[config.mk]
export PLATFORM = ihp-sg13g2
export DESIGN_NAME = kpn_fifo_reader
export DESIGN_NICKNAME = d
export VERILOG_FILES = /design/src/rtl/kpn_fifo_reader.sv
export SDC_FILE = /design/constraint.sdc
export NUM_CORES = 1
export LEC_CHECK = 0
export ABC_AREA = 1
export BUFFER_PORTS_ARGS = -buffer_cell sg13g2_buf_2
export CAP_MARGIN = 20
export CORE_MARGIN = 22
export CORE_UTILIZATION = 40
export CTS_CLUSTER_DIAMETER = 150
export DETAILED_ROUTE_END_ITERATION = 10
export PLACE_DENSITY_LB_ADDON = 0.15
export SLEW_MARGIN = 15
export SYNTH_ARGS = -nofsm -noshare
export SYNTH_HDL_FRONTEND = slang
export SYNTH_SLANG_ARGS = --single-unit
export TNS_END_PERCENT = 50
[constraint.sdc]
create_clock -name clk -period 1.5 [get_ports clk]
set_input_delay 0.375 -clock clk [delete_from_list [all_inputs] [get_ports clk]]
set_output_delay 0.375 -clock clk [all_outputs]
set_load 0.01 [all_outputs]
[src/rtl/kpn_fifo_reader.sv]
// Purpose : consumer endpoint of a KPN channel FIFO; pops one token at a time and
//           presents it downstream on a valid/ready handshake.
// Latency : RD_LATENCY=1 -> token on out_valid 3 cycles after fifo_empty falls in IDLE;
//           steady state one token per 3 cycles with out_ready held high.
// Backpres: at most one token in flight; no read strobe is issued while a token
//           waits in HOLD, so a stalled consumer simply leaves tokens in the FIFO.
//
// Ports:
//   clk, reset           rising-edge clock, synchronous active-high reset
//   fifo_empty, fifo_rd  channel FIFO empty flag / one-cycle read strobe
//   fifo_data            channel FIFO read data, valid RD_LATENCY cycles after fifo_rd
//   out_data, out_valid  token presented downstream
//   out_ready            downstream accepts the token this cycle
//   tokens_read          delivered-token counter (only with KPN_READER_COUNT_EN
//                        defined; otherwise tied to zero and no flops exist)
//
// Parameters: BITS_NUMBER token width, COUNT_BITS counter width,
//             RD_LATENCY read latency of the FIFO (legal range 1..3).
// Optional feature macro: KPN_READER_COUNT_EN

module kpn_fifo_reader #(
  parameter int BITS_NUMBER = 16,
  parameter int COUNT_BITS  = 16,
  parameter int RD_LATENCY  = 1
) (
  input  logic                   clk,
  input  logic                   reset,
  input  logic                   fifo_empty,
  output logic                   fifo_rd,
  input  logic [BITS_NUMBER-1:0] fifo_data,
  output logic [BITS_NUMBER-1:0] out_data,
  output logic                   out_valid,
  input  logic                   out_ready,
  output logic [COUNT_BITS-1:0]  tokens_read
);

  typedef enum logic [1:0] {
    IDLE = 2'd0,
    REQ  = 2'd1,
    WAIT = 2'd2,
    HOLD = 2'd3
  } state_t;

  // Extra WAIT cycles beyond the first; 2 bits cover RD_LATENCY up to 3.
  localparam logic [1:0] WAIT_INIT = 2'(RD_LATENCY - 1);

  state_t     state;
  state_t     state_nxt;
  logic [1:0] wait_cnt;
  logic [1:0] wait_cnt_nxt;
  logic       capture;
  logic       handshake;

  // out_valid is high exactly while in HOLD, so this is the delivery event.
  assign handshake = out_valid & out_ready;

  always_comb begin
    state_nxt    = state;
    wait_cnt_nxt = wait_cnt;
    capture      = 1'b0;
    case (state)
      IDLE: begin
        if (!fifo_empty) begin
          state_nxt = REQ;
        end
      end
      REQ: begin
        // The strobe is already committed; empty is not looked at again here.
        wait_cnt_nxt = WAIT_INIT;
        state_nxt    = WAIT;
      end
      WAIT: begin
        if (wait_cnt != 2'd0) begin
          wait_cnt_nxt = wait_cnt - 2'd1;
        end else begin
          capture   = 1'b1;
          state_nxt = HOLD;
        end
      end
      HOLD: begin
        if (handshake) begin
          state_nxt = fifo_empty ? IDLE : REQ;
        end
      end
      default: begin
        state_nxt = IDLE;
      end
    endcase
  end

  // fifo_rd and out_valid are decoded from the next state so that they are
  // registered yet line up exactly with the REQ and HOLD cycles.
  always_ff @(posedge clk) begin
    if (reset) begin
      state     <= IDLE;
      wait_cnt  <= 2'd0;
      fifo_rd   <= 1'b0;
      out_valid <= 1'b0;
      out_data  <= '0;
    end else begin
      state     <= state_nxt;
      wait_cnt  <= wait_cnt_nxt;
      fifo_rd   <= (state_nxt == REQ);
      out_valid <= (state_nxt == HOLD);
      if (capture) begin
        out_data <= fifo_data;
      end
    end
  end

`ifdef KPN_READER_COUNT_EN
  logic [COUNT_BITS-1:0] tok_cnt;

  // Wraps naturally modulo 2**COUNT_BITS.
  always_ff @(posedge clk) begin
    if (reset) begin
      tok_cnt <= '0;
    end else if (handshake) begin
      tok_cnt <= tok_cnt + COUNT_BITS'(1);
    end
  end

  assign tokens_read = tok_cnt;
`else
  assign tokens_read = '0;
`endif

endmodule

* Yosys cells after proc, flatten, opt, wreduce, memory -nomap -nowiden
Index checks and enable logic that the tools add are counted.
Operators by class: add/sub/neg operators 1, bitwise logic cells 1, multiplexer cells 9, equality and inequality tests 6, reduce and logical (&&, ||, !) cells 4
Operators with widths (count):
- 2-bit two-way mux | 4
- 2-bit case mux with 4 select lines | 1
- 2-bit equality test, second input constant | 3
- 2-bit by 1-bit equality test with 1-bit output, second input constant | 2
- 2-bit case mux with 2 select lines | 1
- 2-bit nonzero test | 2
- 1-bit two-way mux | 3
- 2-bit zero test | 1
- 2-bit != test, second input constant | 1
- 2-bit AND reduction | 1
- 2-bit by 1-bit subtractor with 2-bit output, second input constant | 1
- 1-bit bitwise AND | 1
Word-level totals: input port bits 20, register bits after elaboration 22

* Logic depth before layout (Yosys ltp)
Gate-level depths: netlist (run 1).
word-level depth 4, depth in mapped cells 7

* Worst setup path after synthesis (run 1)
OpenSTA, ideal clock, no wires.
path kind input-to-reg, start point in reset, end point reg out_data[0], arrival time 0.756 ns, library setup time 0.121 ns, setup slack 0.623 ns, stages 4, data required time 1.379 ns, cells stage by stage inv_1 -> buf_1 -> nand2_1 -> nor2_1
RTL lines:
- start: declaration | line 27 | input logic reset,
- end signal: assignment | line 106 | out_data <= fifo_data;
- end: declaration | line 31 | output logic [BITS_NUMBER-1:0] out_data,

* Worst setup path in the final report (run 1)
start point reg state[1], end point reg out_data[7]
On the way: word-level cells in the longest chain between the ends 2
RTL lines:
- start: declaration | line 47 | state_t state;
- start signal: assignment | line 101 | state <= state_nxt;
- 2-bit equality test | line 61 | case (state)
- 1-bit two-way mux | line 61
No other way between the ends. A chain may end at the register's enable or synchronous reset.

==> impl_metrics.toml, run 1 <==
[run_status]
outcome = "finished clean"

[timing]
fin_crit_ps = 966.5
slew_headroom = 0.9367
post-route-period-util = 0.6443
slew_violations = 0
tightestPinTransition_ps = 158.8
setup_viol = 0
drv_fanout = 0
hold_ws_ps = 312.0
finalHoldViolCount = 0
clock_skew_ps = 6.683
rsz0062_at_grt = "false"
setup_tns_ps = 0
fmax_mhz = 1035

[clock_tree]
post_cts_resized = 0
cts_setup_buffers = 0
htree_levels = 2
cts_tree = "built"
ctsHoldBuffers = 0
ctsLongestPathBuffers = 2
root_buffer = "buf_4"
clk_latency_ps = 200
clkTransAtPathRegs_ps = 50
cts_buffers = 5
cts.sinks = 22

[setup_path]
worst-r2r-cell-count = 7
ff2ff_setup_slack_ps = 530
end_kind = "register"
worstPathMaxFanout = 7
required_ps = 1580
cp_data_arrival_time_ps = 1040
startpoint_type = "register"
regToRegEndpoint = "out_data[7]$_SDFFE_PP0P_"
cpMaxStageDelayCell = "dfrbpq_1"
critical_path_class = "reg2reg"
crit_cells = 7
critical_path_buf_inv_count = 3
cp_common_cell = "nor2_1"
reg2reg_from = "state[1]$_SDFF_PP0_"
cp_top_family = "simple AND/OR/NAND/NOR gates"
path_cells = "inv_1 -> nor3_2 -> nand2_2 -> inv_4 -> buf_1 -> nor2_1 -> nor2_1"
critical-path-max-stage-delay_ps = 220

[hold_path]
min_path_cells = 2
min_from = "out_data[6]$_SDFFE_PP0P_"
hold_class = "reg2reg"
min_to = "out_data[6]$_SDFFE_PP0P_"

[routing]
avgViaCountPerCell = 4.428
drc = 0
drtIter0Drc = 64
drtPass1Iterations = 4
vias = 952
wl_um = 4332
ant_nets = 0
wire_per_inst_um = 20.15

[die]
tap_cells = 0
die_y_um = 115.3
die_area_sq_um = 13300
start_util = 0.4212
pin_count = 54
die_x_um = 115.3
rows = 18
core-area_sq_um = 4834

[layout]
fin_nets = 235
antenna_cells = 0
final_cell_mix = "37 x buf_2, 32 x nor2_1, 23 x nand2_1"
drive_gt1_frac = 0.2093
fin_util = 0.5402
final_common_cell = "buf_2"
area_growth_pct = 28.25

[logic_synthesis]
syn_avg_cell_area_sq_um = 13.85
yosysWarnings = 1
yosys.area_share.simple = 0.3128
syn_inst = 147
syn_area_sq_um = 2036
synth.distinct_cells = 19
synth_mux_area_frac = 0
synth_seq_cells = 22
yosysSeqAreaShare = 0.5294
synth_xor_area_frac = 0.007130
synth_compound_area_frac = 0.004456
synth_comb_area_leader = "simple AND/OR/NAND/NOR gates"

[pwr]
power_density_nw_per_um2 = 739.0
p_sw_frac = 0.2658
p_leak_uw = 0.1484
combinationalPowerShare = 0.288
netSwitchingPower_uw = 512.9
ir_worst_vdd_v = 0.005019
p_total_uw = 1930
pwr-share-clk = 0.136
p_seq_frac = 0.575
internal_power_uw = 1417

[global_routing]
antenna_found_initial = 0
grt_max_degree = 9
grt_pass1_wl_um = 6458
grt.total_usage = 0.04587
grt_pass1_vias = 982
overflow = 0

[place]
portBuffers = 37
hpwl_um = 3619
gp_congestion = 0.5628

[flow_run]
drv_cap = 0
area by class of cell:
cell class | instances | area, sq um
tie cells | 38 | 275.8
flip-flops and latches | 22 | 1078
repair buffers | 45 | 393.7
multi-input cells | 82 | 660.4
clock buffers | 5 | 72.58
inverters | 21 | 119.8
clock inverters | 2 | 10.89
fillers | 291 | 2223
worst max-delay path by stage:
stage | start | endpoint | slack [ps]
floorplan | reset | out_data[0]$_SDFFE_PP0P_ | 620
detailed placement | reset | out_data[4]$_SDFFE_PP0P_ | 500
global route | state[1]$_SDFF_PP0_ | out_data[7]$_SDFFE_PP0P_ | 420
CTS | state[1]$_SDFF_PP0_ | out_data[7]$_SDFFE_PP0P_ | 510
global placement | reset | out_data[12]$_SDFFE_PP0P_ | 540
finish | state[1]$_SDFF_PP0_ | out_data[7]$_SDFFE_PP0P_ | 530
synthesized netlist by cell type:
cell type / n / area (sq um)
buf_1: 18 / 130.6
nor2b_1: 3 / 27.22
xnor2_1: 1 / 14.52
a21oi_1: 1 / 9.072
dfrbpq_1: 22 / 1078
nand2b_1: 1 / 9.072
inv_4: 1 / 10.89
nor4_1: 1 / 10.89
tielo: 1 / 7.258
nand2_1: 23 / 166.9
nand3_1: 17 / 154.2
nand2_2: 1 / 10.89
buf_8: 1 / 23.59
inv_1: 20 / 108.9
nor2_1: 32 / 232.2
nor3_2: 1 / 16.33
nor3_1: 1 / 9.072
tiehi: 1 / 7.258
buf_2: 1 / 9.072
per-stage QoR:
step	cells	cell area, sq um	setup WS (ps)
floorplan	183	2297	623.3
global placement	208	2527	542.0
detailed placement	208	2527	499.0
CTS	215	2611	514.4
global route	215	2611	421.8
finish	215	2611	533.6
worst register-to-register path, stage by stage, from the launching register on:
cell and delay, ps:
dfrbpq_1 220, inv_1 50, nor3_2 140, nand2_2 110, inv_4 50, buf_1 150
nor2_1 60, nor2_1 70
power by group through the flow:
stage | Sequential, uW | Clock [uW] | Combinational (uW)
floorplan | 1140 | 0 | 345
CTS | 1110 | 271 | 569
detailed placement | 1120 | 0 | 563
global placement | 1120 | 0 | 555
global route | 1130 | 294 | 633
finish | 1110 | 263 | 557
kinds of logic (layout without fill, tap and decap cells):
logic type	Yosys count	in the layout
simple gates	80	80
xor+xnor	1	1
other cells	2	38
flops	22	22
compound gates	1	1
buf+inv	41	73
layer usage:
| metal | share of wire | global-route usage | vias to the layer above | wire [um] |
|---|---|---|---|---|
| Metal1 | - | - | 540 | - |
| Metal2 | 0.53 | 0.1162 | 408 | 2286 |
| Metal3 | 0.46 | 0.07160 | 4 | 1975 |
| Metal4 | 0.016 | 0.001401 | 0 | 70 |
| Metal5 | 0 | 0 | - | 0 |
flip-flops by register name, indices dropped and copies added (netlist names):
| register | count |
|---|---|
| out_valid | 1 |
| out_data | 16 |
| state | 2 |
| fifo_rd | 1 |
| wait_cnt | 2 |
Note: power is estimated with default switching activity, not from simulation.
==> run 2: changes to the inputs <==
- ABC_AREA: 1 -> 0
- clock period: 1.5 -> 0.8 ns (I/O delays scaled with it)
==> impl_metrics.toml, run 2 <==
[run_status]
outcome = "finished, violations left"
violations = "setup timing"

[logic_synthesis]
yosysSeqAreaShare = 0.5215
synth_seq_cells = 22
yosysWarnings = 1
synth.most_common_cell = "nor2b_1"
synth_ff_type = "dfrbpq_1"
synth_common_cells = "33 x nor2b_1, 22 x dfrbpq_1, 20 x buf_1"
synth_top_area_frac = 0.5215
syn_inst = 114
synth.distinct_cells = 22
yosysTopAreaCell = "dfrbpq_1"
ys_top_cells_by_area = "dfrbpq_1 52%, nor2b_1 14%, mux2_1 8.8%, buf_1 7.0%, mux2_2 5.8%"
syn_area_sq_um = 2067
syn_avg_cell_area_sq_um = 18.13

[die]
pin_count = 54
die_area_sq_um = 13430
tap_cells = 0
die_x_um = 115.9
die_y_um = 115.9
rows = 18
core-area_sq_um = 4866
start_util = 0.4247

[pwr]
ir_worst_vdd_v = 0.008924
p_leak_uw = 0.1447
power_density_nw_per_um2 = 1002

[setup_path]
crit_path_end = "out_data[3]$_SDFFE_PP0P_"
regToRegEndpoint = "out_data[3]$_SDFFE_PP0P_"
reg2reg_from = "state[0]$_SDFF_PP0_"
ff2ff_setup_slack_ps = -50
worstPathMaxFanout = 6
worst-r2r-cell-count = 5
required_ps = 880
startpoint = "state[0]$_SDFF_PP0_"
critical_path_class = "reg2reg"
cp_data_arrival_time_ps = 930
startpoint_type = "register"
end_kind = "register"

[layout]
antenna_cells = 0
drive_gt1_frac = 0.3243
multi_input_area_sq_um = 789.3
top_register = "out_data"
reg.largest.list = "out_data (16), state (2), wait_cnt (2)"
area_growth_pct = 31.43
final_common_cell = "buf_2"
fin_nets = 205
largest_reg_flops = 16
final_cell_mix = "41 x buf_2, 33 x nor2b_1, 22 x tiehi, 20 x dfrbpq_1, 16 x tielo"
regArea_sq_um = 1081
fill_cells = 289
postLayoutCellArea_sq_um = 2716

[place]
gp_congestion = 0.5750
portBuffers = 37
hpwl_um = 3277
dpl-instance-area_sq_um = 2607
place_ws_ps = -73.71

[routing]
wl_metal4_um = 7
dr.max_layer_used = "Metal4"
drtIter0Drc = 48
avgViaCountPerCell = 4.314
ant_nets = 0
drc = 0
wl_metal3_um = 1947
wire_per_inst_um = 21.06
wirelength_metal2_um = 1942
wl_um = 3897
vias = 798
drtPass1Iterations = 4

[clock_tree]
ctsLongestPathBuffers = 2
cts.sinks = 22
cts_buffers = 5
htree_levels = 2
clkTransAtPathRegs_ps = 40
cts_tree = "built"
clk_latency_ps = 190
root_buffer = "buf_4"

[timing]
hold_ws_ps = 161.9
setup_viol = 16
rsz0062_at_grt = "true"
layout_setup_ws_ps = -49.11
finalHoldViolCount = 0
tightestPinTransition_ps = 139.7
fin_crit_ps = 849.1
post-route-period-util = 1.061
setup_tns_ps = -560.5
drv_fanout = 0
clock_skew_ps = 4.445
fmax_mhz = 1178
slew_violations = 0
slew_headroom = 0.9443

[global_routing]
grt.total_usage = 0.04206
grt_pass1_vias = 921
grt_pass1_wl_um = 6004
antenna_found_initial = 0
grt_max_degree = 9
overflow = 0

[flow_run]
drv_cap = 0

[hold_path]
hold_class = "in2reg"
## run 2: timing repair
item,CTS,global route
setup endpoints to repair,18,19
setup buffers,1,1
cloned,0,0
gates resized for setup,3,2
pin swaps,0,1
hold buffers,0,0
## run 2: cell type report
type / count / area share
multi-input combinational: 66 / 0.2906
clock inverter: 2 / 0.004008
sequential: 22 / 0.3981
tie: 38 / 0.1015
inverter: 3 / 0.006012
clock buffer: 5 / 0.02672
timing repair buffer: 49 / 0.1730
## run 2: how the worst min path moves through the flow
| stage | start | end | slack [ps] | cells past startpoint |
|---|---|---|---|---|
| 3_5_place_dp | wait_cnt[1]$_SDFFE_PP0P_ | wait_cnt[1]$_SDFFE_PP0P_ | 320 | 2 |
| 5_1_grt | fifo_empty | state[0]$_SDFF_PP0_ | 160 | 2 |
| 6_report | fifo_empty | state[0]$_SDFF_PP0_ | 160 | 2 |
| 4_1_cts | fifo_empty | state[0]$_SDFF_PP0_ | 160 | 2 |
| 3_3_place_gp | wait_cnt[1]$_SDFFE_PP0P_ | wait_cnt[1]$_SDFFE_PP0P_ | 310 | 2 |
| 2_1_floorplan | fifo_empty | state[0]$_SDFF_PP0_ | 290 | 1 |
## run 2: cell families after synthesis
kind of cell,Yosys count,synth area share
xor gates and xnor gates,1,0.007024
DFF,22,0.5215
AOI/OAI and AO/OA,3,0.01580
muxes,16,0.1457
other,2,0.007024
and+or+nand+nor,46,0.2133
buffers and inverters,24,0.08955
## run 2: metal layers
layer | up-vias | global-route usage
Metal2 | 327 | 0.09509
Metal3 | 2 | 0.07524
Metal5 | - | 0
Metal1 | 469 | -
Metal4 | 0 | 0
## run 2: critical path: stages (launching register included)
cell and delay [ps]:
dfrbpq_2 190, nand2b_2 110, nor3_2 100, buf_2 110, buf_8 80, mux2_1 150
## run 2: power by group
group,internal (uW),switching (uW)
logic,324,215
clock network,238,244
registers,1660,40.9
total,2220,499
## run 2: metrics by stage
stage	util	total power, uW	instances
detailed placement	0.5358	2240	177
floorplan	-	2078	150
global route	0.5582	2846	185
global placement	0.5358	2233	177
CTS	0.5582	2747	185
finish	0.5582	2722	185
